## config.mk

```make
export PLATFORM = ihp-sg13g2
export DESIGN_NAME = wb_spram_ctrl
export DESIGN_NICKNAME = d
export VERILOG_FILES = /design/src/rtl/wb_spram_ctrl_pkg.sv /design/src/rtl/wb_spram_ctrl_clear.sv /design/src/rtl/wb_spram_ctrl.sv
export SDC_FILE = /design/constraint.sdc
export NUM_CORES = 1
export LEC_CHECK = 0
export BUFFER_PORTS_ARGS = -buffer_cell sg13g2_buf_2
export CAP_MARGIN = 10
export CORE_AREA = 18 18 81 84
export DETAILED_ROUTE_END_ITERATION = 8
export DIE_AREA = 0 0 99 102
export PLACE_DENSITY = 0.79
export SKIP_CTS_REPAIR_TIMING = 1
export SLEW_MARGIN = 20
export SYNTH_ARGS = -nofsm -noshare
export SYNTH_HDL_FRONTEND = slang
export SYNTH_SLANG_ARGS = --single-unit
```

## constraint.sdc

```tcl
create_clock -name clk -period 1 [get_ports clk]
set_clock_uncertainty 0.05 [all_clocks]
set_input_delay 0.25 -clock clk [delete_from_list [all_inputs] [get_ports clk]]
set_output_delay 0.25 -clock clk [all_outputs]
set_load 0.05 [all_outputs]
```

## src/rtl/wb_spram_ctrl_pkg.sv

```systemverilog
// Shared types and widths for the Wishbone single-port RAM controller.
package wb_spram_pkg;

  typedef enum logic [0:0] {
    CLEAR = 1'b0,
    RUN   = 1'b1
  } ctrl_state_e;

  localparam int WB_DW   = 32;
  localparam int WB_SELW = 4;

endpackage

```

## src/rtl/wb_spram_ctrl_clear.sv

```systemverilog
// Post-reset zero-fill sequencer: walks every RAM word once, then raises clr_done.
// Only compiled when WB_SPRAM_CTRL_CLEAR_EN is defined.
`ifdef WB_SPRAM_CTRL_CLEAR_EN
module wb_spram_clear
  import wb_spram_pkg::*;
#(
  parameter int size       = 'h80,
  parameter int addr_width = $clog2(size) - 2
) (
  input  logic                  clk,
  input  logic                  rst,
  output logic                  clr_active,
  output logic [addr_width-1:0] clr_addr,
  output logic                  clr_done
);

  localparam logic [addr_width-1:0] LAST_ADDR = addr_width'(size / 4 - 1);

  logic [addr_width-1:0] addr_q, addr_d;
  logic                  done_q, done_d;

  always_comb begin
    addr_d = addr_q;
    done_d = done_q;
    if (clr_active) begin
      if (addr_q == LAST_ADDR) begin
        done_d = 1'b1;
      end else begin
        addr_d = addr_q + {{(addr_width-1){1'b0}}, 1'b1};
      end
    end else begin
      addr_d = addr_q;
      done_d = done_q;
    end
  end

  always_ff @(posedge clk) begin
    if (rst) begin
      addr_q <= '0;
      done_q <= 1'b0;
    end else begin
      addr_q <= addr_d;
      done_q <= done_d;
    end
  end

  // Held off while rst is high so the first fill write lands on the first free cycle.
  assign clr_active = !done_q && !rst;
  assign clr_addr   = addr_q;
  assign clr_done   = done_q;

endmodule
`endif

```

## src/rtl/wb_spram_ctrl.sv

```systemverilog
// Wishbone B4 pipelined slave driving a single-port 32-bit RAM with 1-cycle read latency.
// Optional zero-fill after reset when WB_SPRAM_CTRL_CLEAR_EN is defined.
module wb_spram_ctrl
  import wb_spram_pkg::*;
#(
  parameter int size       = 'h80,
  parameter int addr_width = $clog2(size) - 2
) (
  input  logic                  clk,
  input  logic                  rst,
  input  logic                  wb_cyc,
  input  logic                  wb_stb,
  input  logic                  wb_we,
  input  logic [addr_width-1:0] wb_adr,
  input  logic [WB_SELW-1:0]    wb_sel,
  input  logic [WB_DW-1:0]      wb_dat_i,
  output logic [WB_DW-1:0]      wb_dat_o,
  output logic                  wb_ack,
  output logic                  wb_stall,
  output logic [addr_width-1:0] ram_addr,
  output logic                  ram_ce,
  output logic [WB_SELW-1:0]    ram_we,
  output logic [WB_DW-1:0]      ram_d,
  input  logic [WB_DW-1:0]      ram_q,
  output logic                  init_done
);

  ctrl_state_e state_q;
  logic        ack_q;
  logic        stall_q;
  logic        init_done_q;
  logic        accept_s;
  logic        clr_last_s;

`ifdef WB_SPRAM_CTRL_CLEAR_EN
  localparam ctrl_state_e RESET_STATE = CLEAR;
  localparam logic [addr_width-1:0] LAST_ADDR = addr_width'(size / 4 - 1);

  logic                  clr_active_s;
  logic [addr_width-1:0] clr_addr_s;
  logic                  clr_done_s;

  wb_spram_clear #(
    .size       (size),
    .addr_width (addr_width)
  ) u_clear (
    .clk        (clk),
    .rst        (rst),
    .clr_active (clr_active_s),
    .clr_addr   (clr_addr_s),
    .clr_done   (clr_done_s)
  );

  assign clr_last_s = (clr_active_s && (clr_addr_s == LAST_ADDR)) || clr_done_s;
`else
  localparam ctrl_state_e RESET_STATE = RUN;
  assign clr_last_s = 1'b1;
`endif

  assign accept_s = wb_cyc && wb_stb && !stall_q && !rst;

  always_ff @(posedge clk) begin
    if (rst) begin
      state_q     <= RESET_STATE;
      ack_q       <= 1'b0;
      stall_q     <= 1'b1;
      init_done_q <= 1'b0;
    end else begin
      ack_q <= accept_s;
      case (state_q)
        CLEAR: begin
          // Leave CLEAR on the edge that commits the last fill write.
          if (clr_last_s) begin
            state_q     <= RUN;
            stall_q     <= 1'b0;
            init_done_q <= 1'b1;
          end else begin
            stall_q     <= 1'b1;
            init_done_q <= 1'b0;
          end
        end
        RUN: begin
          stall_q     <= 1'b0;
          init_done_q <= 1'b1;
        end
        default: begin
          state_q     <= RESET_STATE;
          stall_q     <= 1'b1;
          init_done_q <= 1'b0;
        end
      endcase
    end
  end

  always_comb begin
    ram_ce   = 1'b0;
    ram_we   = 4'h0;
    ram_addr = wb_adr;
    ram_d    = wb_dat_i;
`ifdef WB_SPRAM_CTRL_CLEAR_EN
    if (clr_active_s) begin
      ram_ce   = 1'b1;
      ram_we   = 4'hF;
      ram_addr = clr_addr_s;
      ram_d    = 32'h0000_0000;
    end else
`endif
    if (accept_s) begin
      ram_ce = 1'b1;
      ram_we = wb_we ? wb_sel : 4'h0;
    end else begin
      ram_ce = 1'b0;
      ram_we = 4'h0;
    end
  end

  // Dropping wb_cyc in the ack cycle aborts the ack; the RAM access already happened.
  assign wb_ack    = ack_q && wb_cyc;
  assign wb_dat_o  = ram_q;
  assign wb_stall  = stall_q;
  assign init_done = init_done_q;

endmodule
```

==> metrics, run 1 <==
sequential share of power 51.2%; DR pass1 iterations 4; synthesized area 778 um^2; routed vias 265; clk root buf buf_2; RSZ-0062 raised after global routing yes; footprint of the multi-input gates 154 um^2; Worst setup EP type output port; Final setup viols 4; Worst Hold Class input port to register; pins over their fanout limit 0; Post-DRT Antenna Nets 0; Sw Ratio 20.7%; commonest non-fill, non-tap cell in the layout buf_2; CP max FO 6; CTS max path bufs 2; Final Hold Fails 0; worst setup margin -0.0403 ns; Peak VDD IR 0.00258 V; Max Transition Viols Final 0; die footprint 10100 um^2; WP data arrival 0.74 ns; GRT overflow 0; Hold WS 0.159 ns; CTS tree built; share of cells above drive strength 1 58.3%; Tot Pwr 0.000326 W; sequential cell area 149 um^2; Int Power 0.000258 W; synthesized instance count 87; H-Tree Depth 1; syn_area_per_cell 8.95 um^2; Initial Utilization 19.4%; final wirelength 1530 um; Psw 0.0000674 W; n_taps 0; Final period util 104%; warnings from Yosys 1; DRC Markers 0; crit start category input port; Crit Path Category input port to output port; Via-to-Cell Ratio 5.52; min Tclk post-route 1.04 ns; commonest non-fill, non-tap cells in the layout 13 x buf_2, 8 x buf_1, 5 x buf_8, 4 x nand2_1, 4 x nor3_2; clk sinks 3; actual slew at the worst max-slew pin 0.124 ns; post-synthesis sequential area ratio 18.9%; maximum clock rate 961 MHz; Rows 17; TritonCTS buffer count 3; buffers added on ports 16; Skew-Pair Late Insertion Delay 0.13 ns; core footprint 4010 um^2; nets 127; antenna cells 0; DRT iter0 DRCs 17; clock share of power 29.6%; outcome finished with violations; Layout area overhead -13.3%; CP Data Required Time 0.70 ns; clk slew on worst S/H paths 0.03 ns; failing checks negative setup slack; first-pass GRT wire length 1920 um; vias in the first global route 290; Logic pwr share 19.2%; MaxCap Viol Count 0; gr usage total 1.90%; largest net degree at the start of global routing 7; Die X 99 um; estimated wirelength of the detail-placed design 1110 um; GPL Wtd Cong 0.518; FF+latch count, synth 3; filler cell count 308; Die Span Y 102 um; worst rel slew slack 95.0%; PwrDens 483 nW/um^2; Leak 212 nW; initial antenna violation count 0; IO Pins 155; post-synth cell types 9; wire per inst 31.9 um
==> worst paths after layout <==
kind,slack (ns),cells past startpoint,endpoint,from
hold / removal,0.16,1,wb_stall$_DFF_P_,rst
setup reg to reg,0,8,ack_q$_SDFF_PP0_,wb_stall$_DFF_P_
hold reg to reg,0.76,8,ack_q$_SDFF_PP0_,wb_stall$_DFF_P_
setup / recovery,-0.04,4,ram_we[1],rst
==> synthesized netlist by cell type <==
library cell,count,area share [%]
and2_1,1,1.2
buf_1,69,64
dfrbpq_1,3,19
inv_1,1,0.70
nand2_1,4,3.7
nand2b_2,2,3.7
nor2_1,2,1.9
nor3_1,4,4.7
tiehi,1,0.93
==> cell families after synthesis <==
kind of cell | synth area share [%]
other | 0.932
buffers and inverters | 65.0
and+or+nand+nor | 15.2
DFF | 18.9
==> worst max-delay path, stage by stage <==
cell and delay, ns:
buf_16 0.06, nand2b_2 0.17, nor3_2 0.14, buf_8 0.12
==> layer usage <==
metal	routed length, um	part of all wire (%)	global-route usage [%]	up-vias
Metal1	-	-	-	115
Metal2	796	52	3.57	128
Metal3	603	39	3.08	22
Metal4	132	8.6	1.08	0
Metal5	0	0	0	-
==> metrics by stage <==
stage / cells / setup slack, ns / setup TNS (ns) / instance area (um^2) / utilization (%)
floorplan: 89 / -0.0265 / -0.0712 / 827 / -
global placement: 37 / -0.0539 / -0.220 / 479 / 11.9
detailed placement: 37 / -0.0684 / -0.267 / 479 / 11.9
CTS: 41 / -0.0713 / -0.278 / 512 / 12.8
global route: 48 / -0.0839 / -0.400 / 675 / 16.8
finish: 48 / -0.0403 / -0.147 / 675 / 16.8
==> registers in the layout (all words and copies together), names as in the netlist <==
name / cells
wb_stall: 1
init_done: 1
ack_q: 1
==> power by group through the flow <==
stage	clock [W]	sequential, W	combinational (W)
global placement	0	0.000168	0.0000443
detailed placement	0	0.000168	0.0000450
floorplan	0	0.000175	0.000309
global route	0.000113	0.000167	0.0000671
finish	0.0000965	0.000167	0.0000625
CTS	0.000101	0.000167	0.0000451
==> cell type report <==
cell class / instances / area share, %
multi-input combinational: 13 / 22.8
inverter: 1 / 0.806
timing repair buffer: 24 / 46.2
clock inverter: 1 / 0.806
sequential: 3 / 22.0
tie: 3 / 3.23
clock buffer: 3 / 4.03
No activity file was read; power rests on OpenSTA's default activity.
==> inputs of run 2 (changes only) <==
Settings changed: TNS_END_PERCENT set to 5.
==> metrics, run 2 (same netlist as run 1, synthesis figures left out) <==
PwrDens 526 nW/um^2 (+8.9%); gr usage total 1.86% (-0.042 points); actual slew at the worst max-slew pin 0.130 ns (+0.00506 ns); CP cell instances buf_8, nand2b_2, nor3_2, buf_8; vias in the first global route 289 (-0.34%); min Tclk post-route 1.06 ns (+0.0152 ns); first-pass GRT wire length 1890 um (-1.5%); routed vias 253 (-4.5%); Worst Setup EP ram_we[1]; CTS tree built; GRT overflow 0 (unchanged); initial antenna violation count 0 (unchanged); Metal2 GRT Util 4.18% (+0.61 points); commonest non-fill, non-tap cells in the layout 13 x buf_2, 6 x buf_8, 4 x nand2_1, 4 x nor3_2; Final Util 15.2% (-1.6 points); Max Transition Viols Final 0 (unchanged); CTS max path bufs 2 (unchanged); Worst setup EP type output port; Layout area overhead -21.4%; reg2reg end ack_q$_SDFF_PP0_; outcome finished with violations; Peak VDD IR 0.00275 V (+6.5%); worst setup margin -0.0554 ns (-0.0152 ns); RSZ-0062 raised after global routing yes; IO Pins 155 (unchanged); CP max FO 6 (unchanged); GRT busiest layer Metal2; DRT iter0 DRCs 5 (-12); largest net degree at the start of global routing 7 (unchanged); Die X 99 um (unchanged); Final Hold Fails 0 (unchanged); Metal4 usage 0.752% (-0.33 points); Final period util 106% (+1.5 points); TritonCTS buffer count 3 (unchanged); most used cell, CP buf_8; clk slew on worst S/H paths 0.03 ns (about the same); clk sinks 3 (unchanged); pins over their fanout limit 0 (unchanged); nets 122 (-3.9%); Post-DRT Antenna Nets 0 (unchanged); final wirelength 1440 um (-5.8%); Rows 17 (unchanged); antenna cells 0 (unchanged); Final setup viols 4 (unchanged); worst setup path start rst; clk root buf buf_2; share of cells above drive strength 1 60.5% (+2.1 points); Die Span Y 102 um (unchanged); Skew-Pair Late Insertion Delay 0.14 ns (about the same); Metal3 Usage GRT 2.71% (-0.37 points); crit start category input port; slowest CP cell nand2b_2; H-Tree Depth 1 (unchanged); buffers added on ports 16 (unchanged); filler cell count 306 (-0.65%); Crit Path Category input port to output port; core footprint 4010 um^2 (unchanged); CP Data Required Time 0.70 ns (about the same); worst rel slew slack 94.8% (-0.20 points); reg-to-reg startpoint wb_stall$_DFF_P_; wire per inst 33.6 um (+5.1%); Worst Hold Class input port to register; WP data arrival 0.76 ns (+0.02 ns); DRC Markers 0 (unchanged); MaxCap Viol Count 0 (unchanged); n_taps 0 (unchanged); CP max stage delay 0.16 ns (about the same); Leak 215 nW (+1.8%); maximum clock rate 947 MHz (-1.4%); Initial Utilization 19.4% (unchanged); die footprint 10100 um^2 (unchanged); commonest non-fill, non-tap cell in the layout buf_2; DR pass1 iterations 3 (-1); setup slack, reg-to-reg 0.40 ns (+0.40 ns); failing checks negative setup slack; reg2reg path depth 2 (-6); GPL Wtd Cong 0.509 (-1.7%); dpl ws -0.0581 ns (+0.0103 ns); Via-to-Cell Ratio 5.88 (+6.6%)
run 2: final cells by class:
class	instances	area, um^2	share of cell area [%]
inverter	1	5.44	0.890
multi-input combinational	13	151	24.6
clock buffer	3	27.2	4.45
clock inverter	1	5.44	0.890
timing repair buffer	19	254	41.5
sequential	3	147	24.0
tie	3	21.8	3.56
run 2: per-layer routing:
| layer | vias up | wire length (um) | share of wire (%) |
|---|---|---|---|
| Metal2 | 124 | 867 | 60 |
| Metal4 | 0 | 90 | 6.2 |
| Metal3 | 24 | 484 | 34 |
| Metal1 | 105 | - | - |
| Metal5 | - | 0 | 0 |
run 2: how the worst min path moves through the flow:
stage / from / cells past startpoint / to
CTS: rst / 2 / wb_stall$_DFF_P_
global route: rst / 2 / wb_stall$_DFF_P_
finish: rst / 2 / wb_stall$_DFF_P_
detailed placement: wb_stall$_DFF_P_ / 2 / ack_q$_SDFF_PP0_
floorplan: rst / 0 / wb_stall$_DFF_P_
global placement: wb_stall$_DFF_P_ / 2 / ack_q$_SDFF_PP0_
run 2: where the power goes:
group	switching [W]	internal [W]	total [W]
clock	0.0000401	0.0000615	0.000102
combinational	0.0000295	0.0000245	0.0000540
sequential	0.000000851	0.000165	0.000166
run 2: worst max-delay path, delay by kind of cell:
family                 cells  cell delay (ns)
and+or+nand+nor            2             0.32
buffers and inverters      2             0.19
run 2: through the flow:
step           cell area, um^2  TNS [ns]  hold WS, ns  power [W]  std cells
2_1_floorplan              826    -0.378        0.232   0.000483         89
3_3_place_gp               484    -0.163        0.327   0.000212         38
3_5_place_dp               484    -0.230        0.348   0.000213         38
4_1_cts                    517    -0.256        0.225   0.000316         42
5_1_grt                    611    -0.299        0.224   0.000339         43
6_report                   611    -0.151        0.217   0.000321         43
==> inputs of run 3 (changes only) <==
Clock period 1 ns to 1.2 ns, I/O delays scaled along.
==> metrics, run 3 (same netlist as run 1, synthesis figures left out) <==
share of cells above drive strength 1 52.5% (-8.0 points); worst setup margin -0.0173 ns (+0.0382 ns); Worst setup EP type output port; Final period util 101%; CP max FO 6 (unchanged); Die Span Y 102 um (unchanged); dpl ws 0.000458 ns (+0.0585 ns); Metal3 routed WL 684 um (+41%); worst hold stages 1 (-1); commonest non-fill, non-tap cells in the layout 18 x buf_2, 4 x nand2_1, 4 x nor3_1, 3 x dfrbpq_1, 3 x tiehi; final instance area 475 um^2 (-22%); clk sinks 3 (unchanged); final wirelength 1760 um (+22%); CTS tree built; antenna cells 0 (unchanged); gr usage total 2.43% (+0.57 points); IO Pins 155 (unchanged); H-Tree Depth 1 (unchanged); DRC Markers 0 (unchanged); first-pass GRT wire length 2350 um (+24%); buffers added on ports 16 (unchanged); Routed Metal4 length 109 um (+21%); die footprint 10100 um^2 (unchanged); RSZ-0062 raised after global routing yes; wire per inst 44.0 um (+31%); Via-to-Cell Ratio 6.20 (+5.4%); clk slew on worst S/H paths 0.03 ns (about the same); PwrDens 539 nW/um^2 (+2.5%); estimated wirelength of the detail-placed design 1530 um; min Tclk post-route 1.22 ns; clk root buf buf_2; commonest non-fill, non-tap cell in the layout buf_2; Peak VDD IR 0.000996 V (-64%); n_taps 0 (unchanged); CTS max path bufs 2 (unchanged); nets 119 (-2.5%); hold endpoint wb_stall$_DFF_P_; pins over their fanout limit 0 (unchanged); Crit Path Category input port to output port; MaxCap Viol Count 0 (unchanged); WP data arrival 0.87 ns (+0.11 ns); DR pass1 iterations 2 (-1); Final setup viols 1 (-3); hold wc startpoint rst; Rows 17 (unchanged); Post-DRT Antenna Nets 0 (unchanged); outcome finished with violations; Max Transition Viols Final 0 (unchanged); Leak 221 nW (+2.4%); reg2reg path depth 2 (unchanged); GRT overflow 0 (unchanged); CP Data Required Time 0.85 ns (+0.15 ns); worst rel slew slack 94.3% (-0.54 points); Final Hold Fails 0 (unchanged); filler cell count 312 (+2.0%); Die X 99 um (unchanged); setup slack, reg-to-reg 0.63 ns (+0.23 ns); Layout area overhead -38.9%; Initial Utilization 19.4% (unchanged); Metal2 WL 964 um (+11%); vias in the first global route 275 (-4.8%); TritonCTS buffer count 3 (unchanged); core footprint 4010 um^2 (unchanged); actual slew at the worst max-slew pin 0.143 ns (+0.0135 ns); reg2reg end ack_q$_SDFF_PP0_; crit start category input port; routed vias 248 (-2.0%); failing checks negative setup slack; GPL Wtd Cong 0.491 (-3.7%); Skew-Pair Late Insertion Delay 0.14 ns (about the same); DRT iter0 DRCs 2 (-3); largest net degree at the start of global routing 7 (unchanged); initial antenna violation count 0 (unchanged); placed cell area 437 um^2 (-9.7%); Worst Hold Class input port to register; Hold WS 0.211 ns (-0.00595 ns); reg-to-reg startpoint wb_stall$_DFF_P_; maximum clock rate 822 MHz
run 3: cell types whose count changed in the layout (fill, tap and decap cells not counted), moves of 3 or more:
cell	delta
buf_1	-3
buf_2	+5
buf_8	-6
nor3_1	+4
nor3_2	-4
run 3: power by group:
part	switching (W)	total [W]	internal, W
Sequential	0.000000856	0.000138	0.000137
Combinational	0.0000216	0.0000354	0.0000138
Clock	0.0000311	0.0000824	0.0000511
Total	0.0000535	0.000256	0.000202
run 3: worst max path at each step:
stage / to / start / cells past startpoint
2_1_floorplan: ram_we[0] / wb_stall$_DFF_P_ / 2
3_3_place_gp: ram_we[1] / rst / 4
3_5_place_dp: ram_we[1] / rst / 4
4_1_cts: ram_we[1] / rst / 4
5_1_grt: ram_we[1] / rst / 4
6_report: ram_we[1] / rst / 4
run 3: cell type report:
cell class	count	area (um^2)	area share [%]
inverters	1	5.44	1.15
multi-input cells	13	118	24.8
clock buffers	3	27.2	5.73
clock inverters	1	5.44	1.15
repair buffers	16	151	31.7
tie cells	3	21.8	4.58
flip-flops and latches	3	147	30.9
run 3: stage by stage:
stage               std cells  power (W)    TNS, ns  utilization (%)
global placement           36   0.000173          0             10.9
floorplan                  89   0.000400     -0.479                -
global route               40   0.000267    -0.0910             11.9
detailed placement         36   0.000175          0             10.9
finish                     40   0.000256    -0.0173             11.9
CTS                        40   0.000257  -0.000422             11.7
run 3: critical path: stages:
cell	delay, ns
buf_2	0.06
nand2b_2	0.14
nor3_1	0.17
buf_2	0.19
run 3: metal layers:
metal	track usage (%)	vias up	share of wire (%)
Metal3	3.57	18	39
Metal4	0.752	0	6.2
Metal2	5.69	131	55
Metal1	-	99	-
Metal5	0	-	0
